--- src/rtl/load_store_unit.sv ---
// Load/store stage: turns one core memory op into a req/gnt/rvalid transaction with
// byte enables, lane-replicated store data, extended load data and error flags.
module load_store_unit #(
    parameter int unsigned ADDRESS_BITS   = 16,
    parameter int unsigned TIMEOUT_CYCLES = 255
) (
    input  logic                    clock,
    input  logic                    reset,
    input  logic                    req_valid,
    output logic                    req_ready,
    input  logic                    req_wen,
    input  logic [1:0]              req_size,
    input  logic                    req_unsigned,
    input  logic [ADDRESS_BITS-1:0] req_addr,
    input  logic [31:0]             req_wdata,
    output logic                    resp_valid,
    output logic [31:0]             resp_rdata,
    output logic                    resp_misalign,
    output logic                    resp_timeout,
    output logic                    stall,
    output logic                    mem_req,
    input  logic                    mem_gnt,
    output logic                    mem_we,
    output logic [3:0]              mem_be,
    output logic [ADDRESS_BITS-1:0] mem_addr,
    output logic [31:0]             mem_wdata,
    input  logic                    mem_rvalid,
    input  logic [31:0]             mem_rdata
);

    localparam logic [1:0] ST_IDLE = 2'd0;
    localparam logic [1:0] ST_REQ  = 2'd1;
    localparam logic [1:0] ST_WAIT = 2'd2;
    localparam logic [1:0] ST_RESP = 2'd3;

    localparam logic [7:0] COUNT_LAST = 8'(TIMEOUT_CYCLES - 1);

    logic [1:0]              state_q;
    logic                    wen_q;
    logic [1:0]              size_q;
    logic                    unsigned_q;
    logic [ADDRESS_BITS-1:0] addr_q;
    logic [31:0]             wdata_q;
    logic [31:0]             rdata_q;
    logic                    misalign_q;
    logic                    timeout_q;
    logic [7:0]              count_q;

    logic                    misalign_in;
    logic [3:0]              be_lane;
    logic [31:0]             wdata_lane;
    logic [31:0]             rdata_shift;
    logic [31:0]             load_ext;
    logic                    in_req;
    logic                    in_resp;

    always_comb begin
        misalign_in = 1'b0;
        case (req_size)
            2'b01:   misalign_in = req_addr[0];
            2'b10:   misalign_in = (req_addr[1:0] != 2'b00);
            2'b11:   misalign_in = 1'b1;
            default: misalign_in = 1'b0;
        endcase
    end

    always_comb begin
        be_lane     = 4'b1111;
        wdata_lane  = wdata_q;
        rdata_shift = mem_rdata >> {addr_q[1:0], 3'b000};
        load_ext    = rdata_shift;
        case (size_q)
            2'b00: begin
                be_lane    = 4'b0001 << addr_q[1:0];
                wdata_lane = {4{wdata_q[7:0]}};
                load_ext   = unsigned_q ? {24'h0, rdata_shift[7:0]}
                                        : {{24{rdata_shift[7]}}, rdata_shift[7:0]};
            end
            2'b01: begin
                be_lane    = 4'b0011 << addr_q[1:0];
                wdata_lane = {2{wdata_q[15:0]}};
                load_ext   = unsigned_q ? {16'h0, rdata_shift[15:0]}
                                        : {{16{rdata_shift[15]}}, rdata_shift[15:0]};
            end
            default: begin
                be_lane    = 4'b1111;
                wdata_lane = wdata_q;
                load_ext   = rdata_shift;
            end
        endcase
    end

    always_ff @(posedge clock or negedge reset) begin
        if (!reset) begin
            state_q    <= ST_IDLE;
            wen_q      <= 1'b0;
            size_q     <= 2'b00;
            unsigned_q <= 1'b0;
            addr_q     <= '0;
            wdata_q    <= '0;
            rdata_q    <= '0;
            misalign_q <= 1'b0;
            timeout_q  <= 1'b0;
            count_q    <= '0;
        end else begin
            case (state_q)
                ST_IDLE: begin
                    if (req_valid) begin
                        wen_q      <= req_wen;
                        size_q     <= req_size;
                        unsigned_q <= req_unsigned;
                        addr_q     <= req_addr;
                        wdata_q    <= req_wdata;
                        rdata_q    <= '0;
                        misalign_q <= misalign_in;
                        timeout_q  <= 1'b0;
                        count_q    <= '0;
                        state_q    <= misalign_in ? ST_RESP : ST_REQ;
                    end
                end
                ST_REQ: begin
                    if (mem_gnt) begin
                        count_q <= '0;
                        state_q <= wen_q ? ST_RESP : ST_WAIT;
                    end
                end
                ST_WAIT: begin
                    // rvalid takes priority over a timeout landing in the same cycle
                    if (mem_rvalid) begin
                        rdata_q <= load_ext;
                        state_q <= ST_RESP;
                    end else if (count_q == COUNT_LAST) begin
                        timeout_q <= 1'b1;
                        state_q   <= ST_RESP;
                    end else begin
                        count_q <= count_q + 8'd1;
                    end
                end
                ST_RESP: state_q <= ST_IDLE;
                default: state_q <= ST_IDLE;
            endcase
        end
    end

    assign in_req  = (state_q == ST_REQ);
    assign in_resp = (state_q == ST_RESP);

    assign req_ready     = (state_q == ST_IDLE);
    assign stall         = (state_q != ST_IDLE);
    assign mem_req       = in_req;
    assign mem_we        = in_req & wen_q;
    assign mem_be        = in_req ? be_lane : 4'b0000;
    assign mem_addr      = in_req ? {addr_q[ADDRESS_BITS-1:2], 2'b00} : '0;
    assign mem_wdata     = in_req ? wdata_lane : '0;
    assign resp_valid    = in_resp;
    assign resp_rdata    = in_resp ? rdata_q : '0;
    assign resp_misalign = in_resp & misalign_q;
    assign resp_timeout  = in_resp & timeout_q;

endmodule

--- config.mk ---
export PLATFORM = ihp-sg13g2
export DESIGN_NAME = load_store_unit
export DESIGN_NICKNAME = d
export VERILOG_FILES = /design/src/rtl/load_store_unit.sv
export SDC_FILE = /design/constraint.sdc
export NUM_CORES = 1
export LEC_CHECK = 0
export BUFFER_PORTS_ARGS = -buffer_cell sg13g2_buf_1
export CAP_MARGIN = 20
export CORE_MARGIN = 30
export CORE_UTILIZATION = 49
export CTS_BUF_LIST = sg13g2_buf_4 sg13g2_buf_8
export DETAILED_ROUTE_END_ITERATION = 7
export GPL_TIMING_DRIVEN = 1
export MAX_ROUTING_LAYER = Metal4
export PLACE_DENSITY = 0.8
export SLEW_MARGIN = 20
export SYNTH_ARGS = -nofsm -noshare
export SYNTH_HDL_FRONTEND = slang
export SYNTH_SLANG_ARGS = --single-unit
--- constraint.sdc ---
create_clock -name clock -period 1 [get_ports clock]
set_input_delay 0 -clock clock [delete_from_list [all_inputs] [get_ports clock]]
set_output_delay 0 -clock clock [all_outputs]
set_load 0.01 [all_outputs]
# Word-level counts from Yosys, hierarchy flattened

Cells that the tools add are included.

Flip-flop bits (word level): 96
Input port bits: 89
Output and inout port bits: 91
Word-level logic and storage cells: 72

Add/subtract/negate cells: 1
Eq/ne operators: 15
Shifts and indexed selects: 3
Multiplexer cells: 29
Bitwise gates (word level): 3
Reductions and logical operators: 11

Operators by type and width:

| operator            | number |
|---|---|
| $mux 32             | 6 |
| $pmux 32 s2         | 3 |
| $mux 8              | 4 |
| $shr 32x5->32       | 1 |
| $pmux 8 s3          | 1 |
| $mux 16             | 1 |
| $ne 2x2->1 const B  | 6 |
| $mux 2              | 5 |
| $add 8x1->8 const B | 1 |
| $eq 2x2->1 const B  | 4 |
| $eq 8x8->1 const B  | 1 |
| $pmux 2 s4          | 1 |
| $pmux 4 s2          | 1 |
| $eq 2x1->1 const B  | 3 |
| $reduce_and 3->1    | 2 |
| $reduce_bool 2->1   | 3 |
| $reduce_and 5->1    | 1 |
| $logic_not 2->1     | 2 |
| $mux 1              | 4 |
| $mux 4              | 1 |
| $reduce_and 4->1    | 1 |
| $shl 1x2->4 const A | 1 |
| $shl 2x2->4 const A | 1 |
| $and 1x1->1         | 3 |
| 5 further kinds     | 5 |

# Longest topological paths before layout

Gate-level depths: netlist (run 1).

Depth after elaboration: 5
Mapped depth: 7
Mapped depth without buffers: 4

# Worst setup path before layout (run 1)

No wires, ideal clock.

Path kind: register -> register
Start: reg addr_q[0]
End: reg rdata_q[1]
Setup time: 0.118 ns
Arrival: 0.877 ns
Data required time: 0.882 ns
Slack: 0.005 ns
Stages on the path, launching flop included: 7
Buffers on the path: 2
Period minus slack after synthesis: 0.995 ns
Cell sequence: dfrbpq_1 > buf_8 > buf_1 > mux2_1 > mux2_1 > a22oi_1 > inv_1

Longest elaborated chain between the ends: 5
Elaborated cells on any way between the ends: 6
Classes of those cells: shift (1); mux (5)

Ends and longest elaborated chain:

| what                       | line   | text |
|---|---|---|
| from (decl)                | 42     | `logic [ADDRESS_BITS-1:0] addr_q;` |
| from (signal assigned)     | 112    | `addr_q <= req_addr;` |
| $shr 32x5->32 (*)          | 70     | `rdata_shift = mem_rdata >> {addr_q[1:0], 3'b000};` |
| $mux 32 (on tied branches) | 82, 76 |  |
| $pmux 32 s2 (*)            | 72     | `case (size_q)` |
| $mux 32 (*)                | 129    | `if (mem_rvalid) begin` |
| $pmux 32 s2 (*)            | 106    | `case (state_q)` |
| to (signal assigned)       | 130    | `rdata_q <= load_ext;` |
| to (decl)                  | 44     | `logic [31:0] rdata_q;` |

Every way passes the cells marked *; elsewhere a longest branch is shown, timed or not. The select of a mux whose other input is x is not followed.
A chain may end at the register's enable or synchronous reset.

# Worst setup path after layout (run 1)

Start: reg state_q[1]
End: reg count_q[7]

Longest elaborated chain between the ends: 3
Elaborated cells on any way between the ends: 10
Classes of those cells: eq/ne (6); mux (1); reduce/logical (3)

Ends and longest elaborated chain:

| what                                                      | line | text |
|---|---|---|
| from (decl)                                               | 38   | `logic [1:0] state_q;` |
| from (signal assigned)                                    | 118  | `state_q <= misalign_in ? ST_RESP : ST_REQ;` |
| from (signal assigned)                                    | 124  | `state_q <= wen_q ? ST_RESP : ST_WAIT;` |
| $eq 2x2->1 (tied with other cells)                        | 106  |  |
| $ne 2x2->1 (no line) or $reduce_bool 3->1 (tied branches) | -    |  |
| $reduce_and 5->1 (no line)                                | -    |  |
| to (signal assigned)                                      | 136  | `count_q <= count_q + 8'd1;` |
| to (decl)                                                 | 47   | `logic [7:0] count_q;` |

Several ways; a longest one is shown, not always the timed one.

==> results of run 1 <==
state kept, by name, indices dropped and copies added, names as in the netlist:
register / cells
unsigned_q: 1
wen_q: 1
addr_q: 16
timeout_q: 1
rdata_q: 32
count_q: 8
wdata_q: 32
state_q: 2
misalign_q: 1
size_q: 2
worst max-delay path: stages (launching register included):
cell	delay [ns]
dfrbpq_2	0.20
buf_8	0.08
and2_1	0.07
or4_1	0.23
buf_2	0.11
buf_8	0.08
a21oi_2	0.07
mux2_1	0.16
cells by family (layout without fill, tap and decap cells):
logic type / count (synthesis) / count (layout) / share of synthesized area
AO/OA/AOI/OAI: 89 / 89 / 0.08855
buffers and inverters: 65 / 381 / 0.05735
flip-flops: 96 / 96 / 0.4858
multiplexers: 106 / 106 / 0.2007
other: 1 / 2 / 0.0007497
AND/OR/NAND/NOR: 189 / 189 / 0.1668
placed cells by master (no fill, tap or decap):
master         count
buf_1            135
a21oi_2           17
and4_1             2
buf_16             4
a22oi_1           26
nor4_2             3
tielo              2
nand3b_1           1
mux4_1             1
nand3_1           14
and2_1            58
nor2b_2            1
nand2b_2           1
buf_8             47
nor3_1             2
dfrbpq_1          90
a21oi_1           32
dlygate4sd3_1     53
buf_4             17
and2_2             3
inv_1             17
or4_1              1
nor2b_1           16
nand2_2           15
buf_2            106
o21ai_1           13
mux2_1           105
a21o_1             1
nor2_1             9
nor3_2             1
nand2b_1           3
nand2_1           56
inv_4              2
dfrbpq_2           6
nor2_2             3
per-stage QoR:
stage / TNS [ns] / cells / setup slack (ns) / util
6_report: -3.749 / 863 / -0.1286 / 0.7034
5_1_grt: -9.707 / 863 / -0.1582 / 0.7034
4_1_cts: -4.752 / 851 / -0.08466 / 0.6694
3_5_place_dp: -1.032 / 772 / -0.05299 / 0.5848
3_3_place_gp: -0.3938 / 772 / -0.02820 / 0.5848
2_1_floorplan: 0 / 547 / 0.005053 / -
final timing paths:
path,from,end,slack (ns),cells past startpoint
hold reg to reg,rdata_q[9]$_DFFE_PN0P_,rdata_q[9]$_DFFE_PN0P_,0.29,2
setup reg to reg,state_q[1]$_DFFE_PN0P_,count_q[7]$_DFFE_PN0P_,-0.13,7
setup / recovery,state_q[1]$_DFFE_PN0P_,count_q[7]$_DFFE_PN0P_,-0.13,7
hold / removal,req_addr[0],addr_q[0]$_DFFE_PN0P_,0.02,2
max in group asynchronous,reset,addr_q[12]$_DFFE_PN0P_,0.51,3
min in group asynchronous,reset,wdata_q[17]$_DFFE_PN0P_,0.20,2
cell usage after synthesis (2+ instances only):
master    number
o21ai_1       13
mux2_1       105
nand2b_1       4
and4_1         2
nor2_2         2
nor3_1         2
dfrbpq_1      96
a21oi_1       49
inv_1         17
and2_1        61
buf_2         22
a22oi_1       26
nand3_1       14
nand2_1       71
buf_4          8
buf_1         15
nor4_1         2
inv_2          2
nor2b_1       17
nor2_1        10
area by class of cell:
cell class | count | area share
Timing Repair Buffer | 345 | 0.2859
Sequential cell | 96 | 0.3418
Inverter | 19 | 0.008289
Multi-Input combinational cell | 384 | 0.3338
Tie cell | 2 | 0.001053
Clock buffer | 17 | 0.02908
routing by layer:
| layer | vias to the layer above | track usage |
|---|---|---|
| Metal5 | - | - |
| Metal4 | 0 | 0.008896 |
| Metal3 | 273 | 0.1251 |
| Metal2 | 2557 | 0.2335 |
| Metal1 | 2578 | - |
what timing repair did:
action,CTS,global route
setup buffers,9,12
hold buffers,53,0
pin swaps,7,12
gates resized for setup,99,110
hold endpoints to repair,53,0
endpoints found under the setup margin,130,166
where the power goes:
group | internal [W] | switching, W
clock | 0.00124 | 0.000931
combinational | 0.00451 | 0.00362
sequential | 0.00758 | 0.000855
total | 0.0133 | 0.00541
==> flow_summary_export.csv, run 1 <==
group,metric,value,unit
outcome,status,"finished, violations left",
outcome,violations,"fanout limit, setup timing",
clock_tree,clkTransAtPathRegs,0.03,ns
timing,post-route-period-util,1.129,
yosys,synth.ff_latch_count,96,
yosys,netlist.area_leader.share,0.4858,
clock_tree,cts_tree,"built",
yosys,yosys-top-cells-area,"dfrbpq_1 (49%), mux2_1 (20%), and2_1 (5.7%)",
timing,setup_viol,86,
timing,hold_violations,0,
floorplan,n_tap_cell,0,
detailed_routing,route.metal3.wl,10830,um
detailed_routing,drt-total-wl,28490,um
worst_setup_path,cp.arrival,1.24,ns
detailed_routing,drcViolationCount,0,
run,max-cap-violations,0,
worst_setup_path,start_kind,"flip-flop",
clock_tree,clockBufferDepth,2,
global_route,grt_max_degree,17,
pwr,cellPowerDensity,1359,mW/mm2
yosys,ys.flop_type,"dfrbpq_1",
detailed_routing,metal2Wirelength,15710,um
floorplan,io_pins,180,
detailed_routing,vias,5408,
finish,layout-drive-gt1-share,0.2619,
finish,multi_input_area,0.004603,mm2
worst_setup_path,crit_fanout,6,
yosys,postSynthCellCount,546,
yosys,avgSynthCellArea,17.73,um2
finish,nNetsFinal,954,
global_route,grt_overflow,0,
floorplan,core,0.01960,mm2
clock_tree,numCtsBuffers,17,
pwr,leakagePower,500.2,nW
clock_tree,clk_latency,0.23,ns
finish,fillers,843,
worst_hold_path,worstHoldPathType,"in2reg",
timing,fin_skew,0.004649,ns
placement,portBuffers,177,
detailed_routing,viasPerCell,6.267,
yosys,synth.distinct_cells,28,
placement,hpwl,21120,um
worst_setup_path,critPathCaptureType,"flip-flop",
detailed_routing,drtPass1Iterations,4,
worst_setup_path,required,1.11,ns
timing,setup_slack,-0.1286,ns
finish,finish.instance_area,0.01379,mm2
detailed_routing,maxUsedRoutingLayer,"Metal4",
floorplan,die_w,200.6,um
timing,slew_violations,0,
timing,worst_pin_slew,0.2201,ns
detailed_routing,detail_route.wl_per_cell,33.02,um
yosys,synth_seq_area_share,0.4858,
pwr,power.total,0.01874,W
floorplan,die_h,200.6,um
finish,regArea,0.004714,mm2
pwr,ir_worst_vdd,17.10,mV
clock_tree,htreeDepth,4,
finish,antenna_cells,0,
floorplan,start_util,0.4939,
global_route,antenna_found_initial,0,
timing,max_freq,886.0,MHz
timing,period_needed,1.129,ns
timing,relSlewSlack,0.9122,
timing,fin_hold_ws,0.02466,ns
placement,dpl-instance-area,0.01146,mm2
timing,drv_fanout,1,
global_route,grt_pass1_wl,39510,um
finish,area_delta_synth_final,42.43,%
detailed_routing,antenna_left,0,
global_route,track_usage,0.1227,
floorplan,rows,37,
clock_tree,root_buffer,"buf_8",
worst_setup_path,crit_type,"reg2reg",
timing,rsz0062_at_grt,"true",
global_route,grt_pass1_vias,5276,
floorplan,die_area,0.04023,mm2
yosys,yosysWarningCount,1,
yosys,syn_area,0.009682,mm2
clock_tree,cts.sink_count,96,
detailed_routing,metal4_length,1947,um
detailed_routing,dr.first_iter.drc_count,404,
yosys,synth_top_area_cell,"dfrbpq_1",
placement,gp_congestion,0.7183,
Power figures use the tool's default switching activity.
==> inputs of run 2 (changes only) <==
--- a/config.mk
+++ b/config.mk
@@ -7,13 +7,13 @@
 export LEC_CHECK = 0
 export BUFFER_PORTS_ARGS = -buffer_cell sg13g2_buf_1
 export CAP_MARGIN = 20
-export CORE_MARGIN = 30
-export CORE_UTILIZATION = 49
+export CORE_MARGIN = 22
+export CORE_UTILIZATION = 54
 export CTS_BUF_LIST = sg13g2_buf_4 sg13g2_buf_8
 export DETAILED_ROUTE_END_ITERATION = 7
 export GPL_TIMING_DRIVEN = 1
 export MAX_ROUTING_LAYER = Metal4
-export PLACE_DENSITY = 0.8
+export PLACE_DENSITY = 0.84
 export SLEW_MARGIN = 20
 export SYNTH_ARGS = -nofsm -noshare
 export SYNTH_HDL_FRONTEND = slang
==> constraint.sdc (replaced) <==
create_clock -name clock -period 1.1 [get_ports clock]
set_input_delay 0 -clock clock [delete_from_list [all_inputs] [get_ports clock]]
set_output_delay 0 -clock clock [all_outputs]
set_load 0.01 [all_outputs]
==> flow_summary_export.csv, run 2 (synthesized netlist as in run 1, its figures left out) <==
group,metric,value,unit
floorplan,core,0.01765,mm2
timing,max_freq,805.4,MHz
finish,final_cell_mix,"buf_1 (133), mux2_1 (105), buf_2 (105)",
placement,hpwl,19160,um
worst_setup_path,required,1.32,ns
finish,nNetsFinal,956,
worst_setup_path,crit_fanout,8,
worst_setup_path,cpMaxStageDelayCell,"dfrbpq_2",
floorplan,die_h,177.9,um
detailed_routing,antenna_left,0,
pwr,cellPowerDensity,1247,mW/mm2
timing,worst_pin_slew,0.2352,ns
detailed_routing,dr.first_iter.drc_count,685,
outcome,status,"finished, violations left",
global_route,track_usage,0.1656,
worst_setup_path,cp-endpoint,"rdata_q[28]$_DFFE_PN0P_",
detailed_routing,viasPerCell,6.843,
finish,largest_registers,"rdata_q x32, wdata_q x32, addr_q x16",
global_route,grt_pass1_vias,5523,
worst_setup_path,slowest_delay,0.21,ns
clock_tree,numCtsBuffers,17,
detailed_routing,drtPass1Iterations,5,
floorplan,n_tap_cell,0,
timing,hold_violations,0,
finish,area_delta_synth_final,44.53,%
detailed_routing,drcViolationCount,0,
clock_tree,cts.sink_count,96,
worst_setup_path,r2r_start,"state_q[1]$_DFFE_PN0P_",
timing,setup_viol,124,
placement,gp_congestion,0.7472,
global_route,grt_pass1_wl,41800,um
clock_tree,root_buffer,"buf_4",
detailed_routing,detail_route.wl_per_cell,35.98,um
timing,rsz0062_at_grt,"true",
worst_setup_path,reg2reg_slack,-0.14,ns
timing,slew_violations,0,
floorplan,start_util,0.5484,
worst_setup_path,crit_start,"state_q[1]$_DFFE_PN0P_",
finish,final_common_cell,"buf_1",
worst_setup_path,cpMostUsedCell,"buf_4",
pwr,power.total,0.01745,W
clock_tree,clk_latency,0.34,ns
global_route,grt_overflow,0,
outcome,violations,"fanout limit, setup timing",
worst_setup_path,crit_chain,"buf_2, buf_1, nand3b_1, buf_4, buf_8, nor4_2, buf_4, a22oi_1, nand2_1",
timing,period_needed,1.242,ns
global_route,antenna_found_initial,0,
detailed_routing,vias,5919,
clock_tree,clockBufferDepth,2,
timing,setup_slack,-0.1416,ns
pwr,leakagePower,387.4,nW
finish,layout-drive-gt1-share,0.2486,
clock_tree,htreeDepth,4,
worst_hold_path,worstHoldPathType,"in2reg",
timing,fin_setup_tns,-6.426,ns
worst_setup_path,timing.rr.end,"rdata_q[28]$_DFFE_PN0P_",
worst_setup_path,reg2regPathDepth,9,
floorplan,io_pins,180,
global_route,grt_max_degree,17,
clock_tree,cts_tree,"built",
floorplan,rows,35,
worst_setup_path,crit_type,"reg2reg",
worst_setup_path,start_kind,"flip-flop",
timing,relSlewSlack,0.9062,
finish,antenna_cells,0,
detailed_routing,drt-total-wl,31120,um
worst_setup_path,cp.arrival,1.46,ns
floorplan,die_area,0.03165,mm2
timing,drv_fanout,1,
placement,portBuffers,177,
worst_setup_path,critPathCaptureType,"flip-flop",
timing,post-route-period-util,1.129,
run,max-cap-violations,0,
clock_tree,clkTransAtPathRegs,0.04,ns
timing,fin_skew,0.005323,ns
pwr,ir_worst_vdd,20.16,mV
floorplan,die_w,177.9,um
-- run 2: cell count changes in the layout (fill, tap and decap cells not counted), sizes merged --
| cell | previous run | this run |
|---|---|---|
| dlygate4sd3 | 53 | 67 |
| buf | 309 | 297 |
-- run 2: area by class of cell --
type,count,area (um2)
clock buffers,17,391.9
fillers,584,3661
inverters,19,119.8
multi-input cells,384,4616
flip-flops and latches,96,4714
tie cells,2,14.52
repair buffers,347,4137
-- run 2: per-stage QoR --
stage	hold slack (ns)	instance area, um2	util	cells	worst slack [ns]
floorplan	0.07152	9689	-	547	0.1051
global placement	0.1907	11270	0.6386	760	0.04912
detailed placement	0.1916	11270	0.6386	760	0.003329
CTS	0.0002451	13480	0.7638	857	-0.09613
global route	0.02549	13990	0.7926	865	-0.1889
finish	0.03149	13990	0.7926	865	-0.1416
-- run 2: routing by layer --
metal	vias up	part of all wire	wire [um]	track usage
Metal5	-	0	0	-
Metal4	0	0.13	3975	0.01843
Metal3	487	0.35	10940	0.1483
Metal2	2848	0.52	16200	0.3355
Metal1	2584	-	-	-
-- run 2: worst max-delay path: cells and delay by family, from the launching register on --
kind | cells | cell delay [ns]
DFF | 1 | 0.21
AOI/OAI and AO/OA | 1 | 0.09
and+or+nand+nor | 3 | 0.30
buffers and inverters | 5 | 0.53
-- run 2: timing repair --
| action | in CTS | in global routing |
|---|---|---|
| pin swaps | 5 | 13 |
| setup endpoints to repair | 103 | 163 |
| hold endpoints to repair | 69 | 0 |
| hold buffers | 67 | 0 |
| gates resized for setup | 127 | 84 |
| setup buffers | 13 | 8 |
-- run 2: where the power goes --
part	switching [W]	internal, W	total [W]
combinational	0.00361	0.00409	0.00770
clock	0.000875	0.00110	0.00197
sequential	0.000893	0.00688	0.00778
total	0.00537	0.0121	0.0175
-- run 2: worst min-delay path by stage --
stage	from	endpoint	slack, ns	cells past startpoint
2_1_floorplan	req_valid	timeout_q$_DFFE_PN0P_	0.07	1
3_3_place_gp	req_wdata[6]	wdata_q[6]$_DFFE_PN0P_	0.19	2
3_5_place_dp	req_wdata[22]	wdata_q[22]$_DFFE_PN0P_	0.19	2
4_1_cts	mem_rdata[22]	rdata_q[22]$_DFFE_PN0P_	0.0002	4
5_1_grt	mem_rdata[22]	rdata_q[22]$_DFFE_PN0P_	0.03	4
6_report	mem_rdata[17]	rdata_q[17]$_DFFE_PN0P_	0.03	4
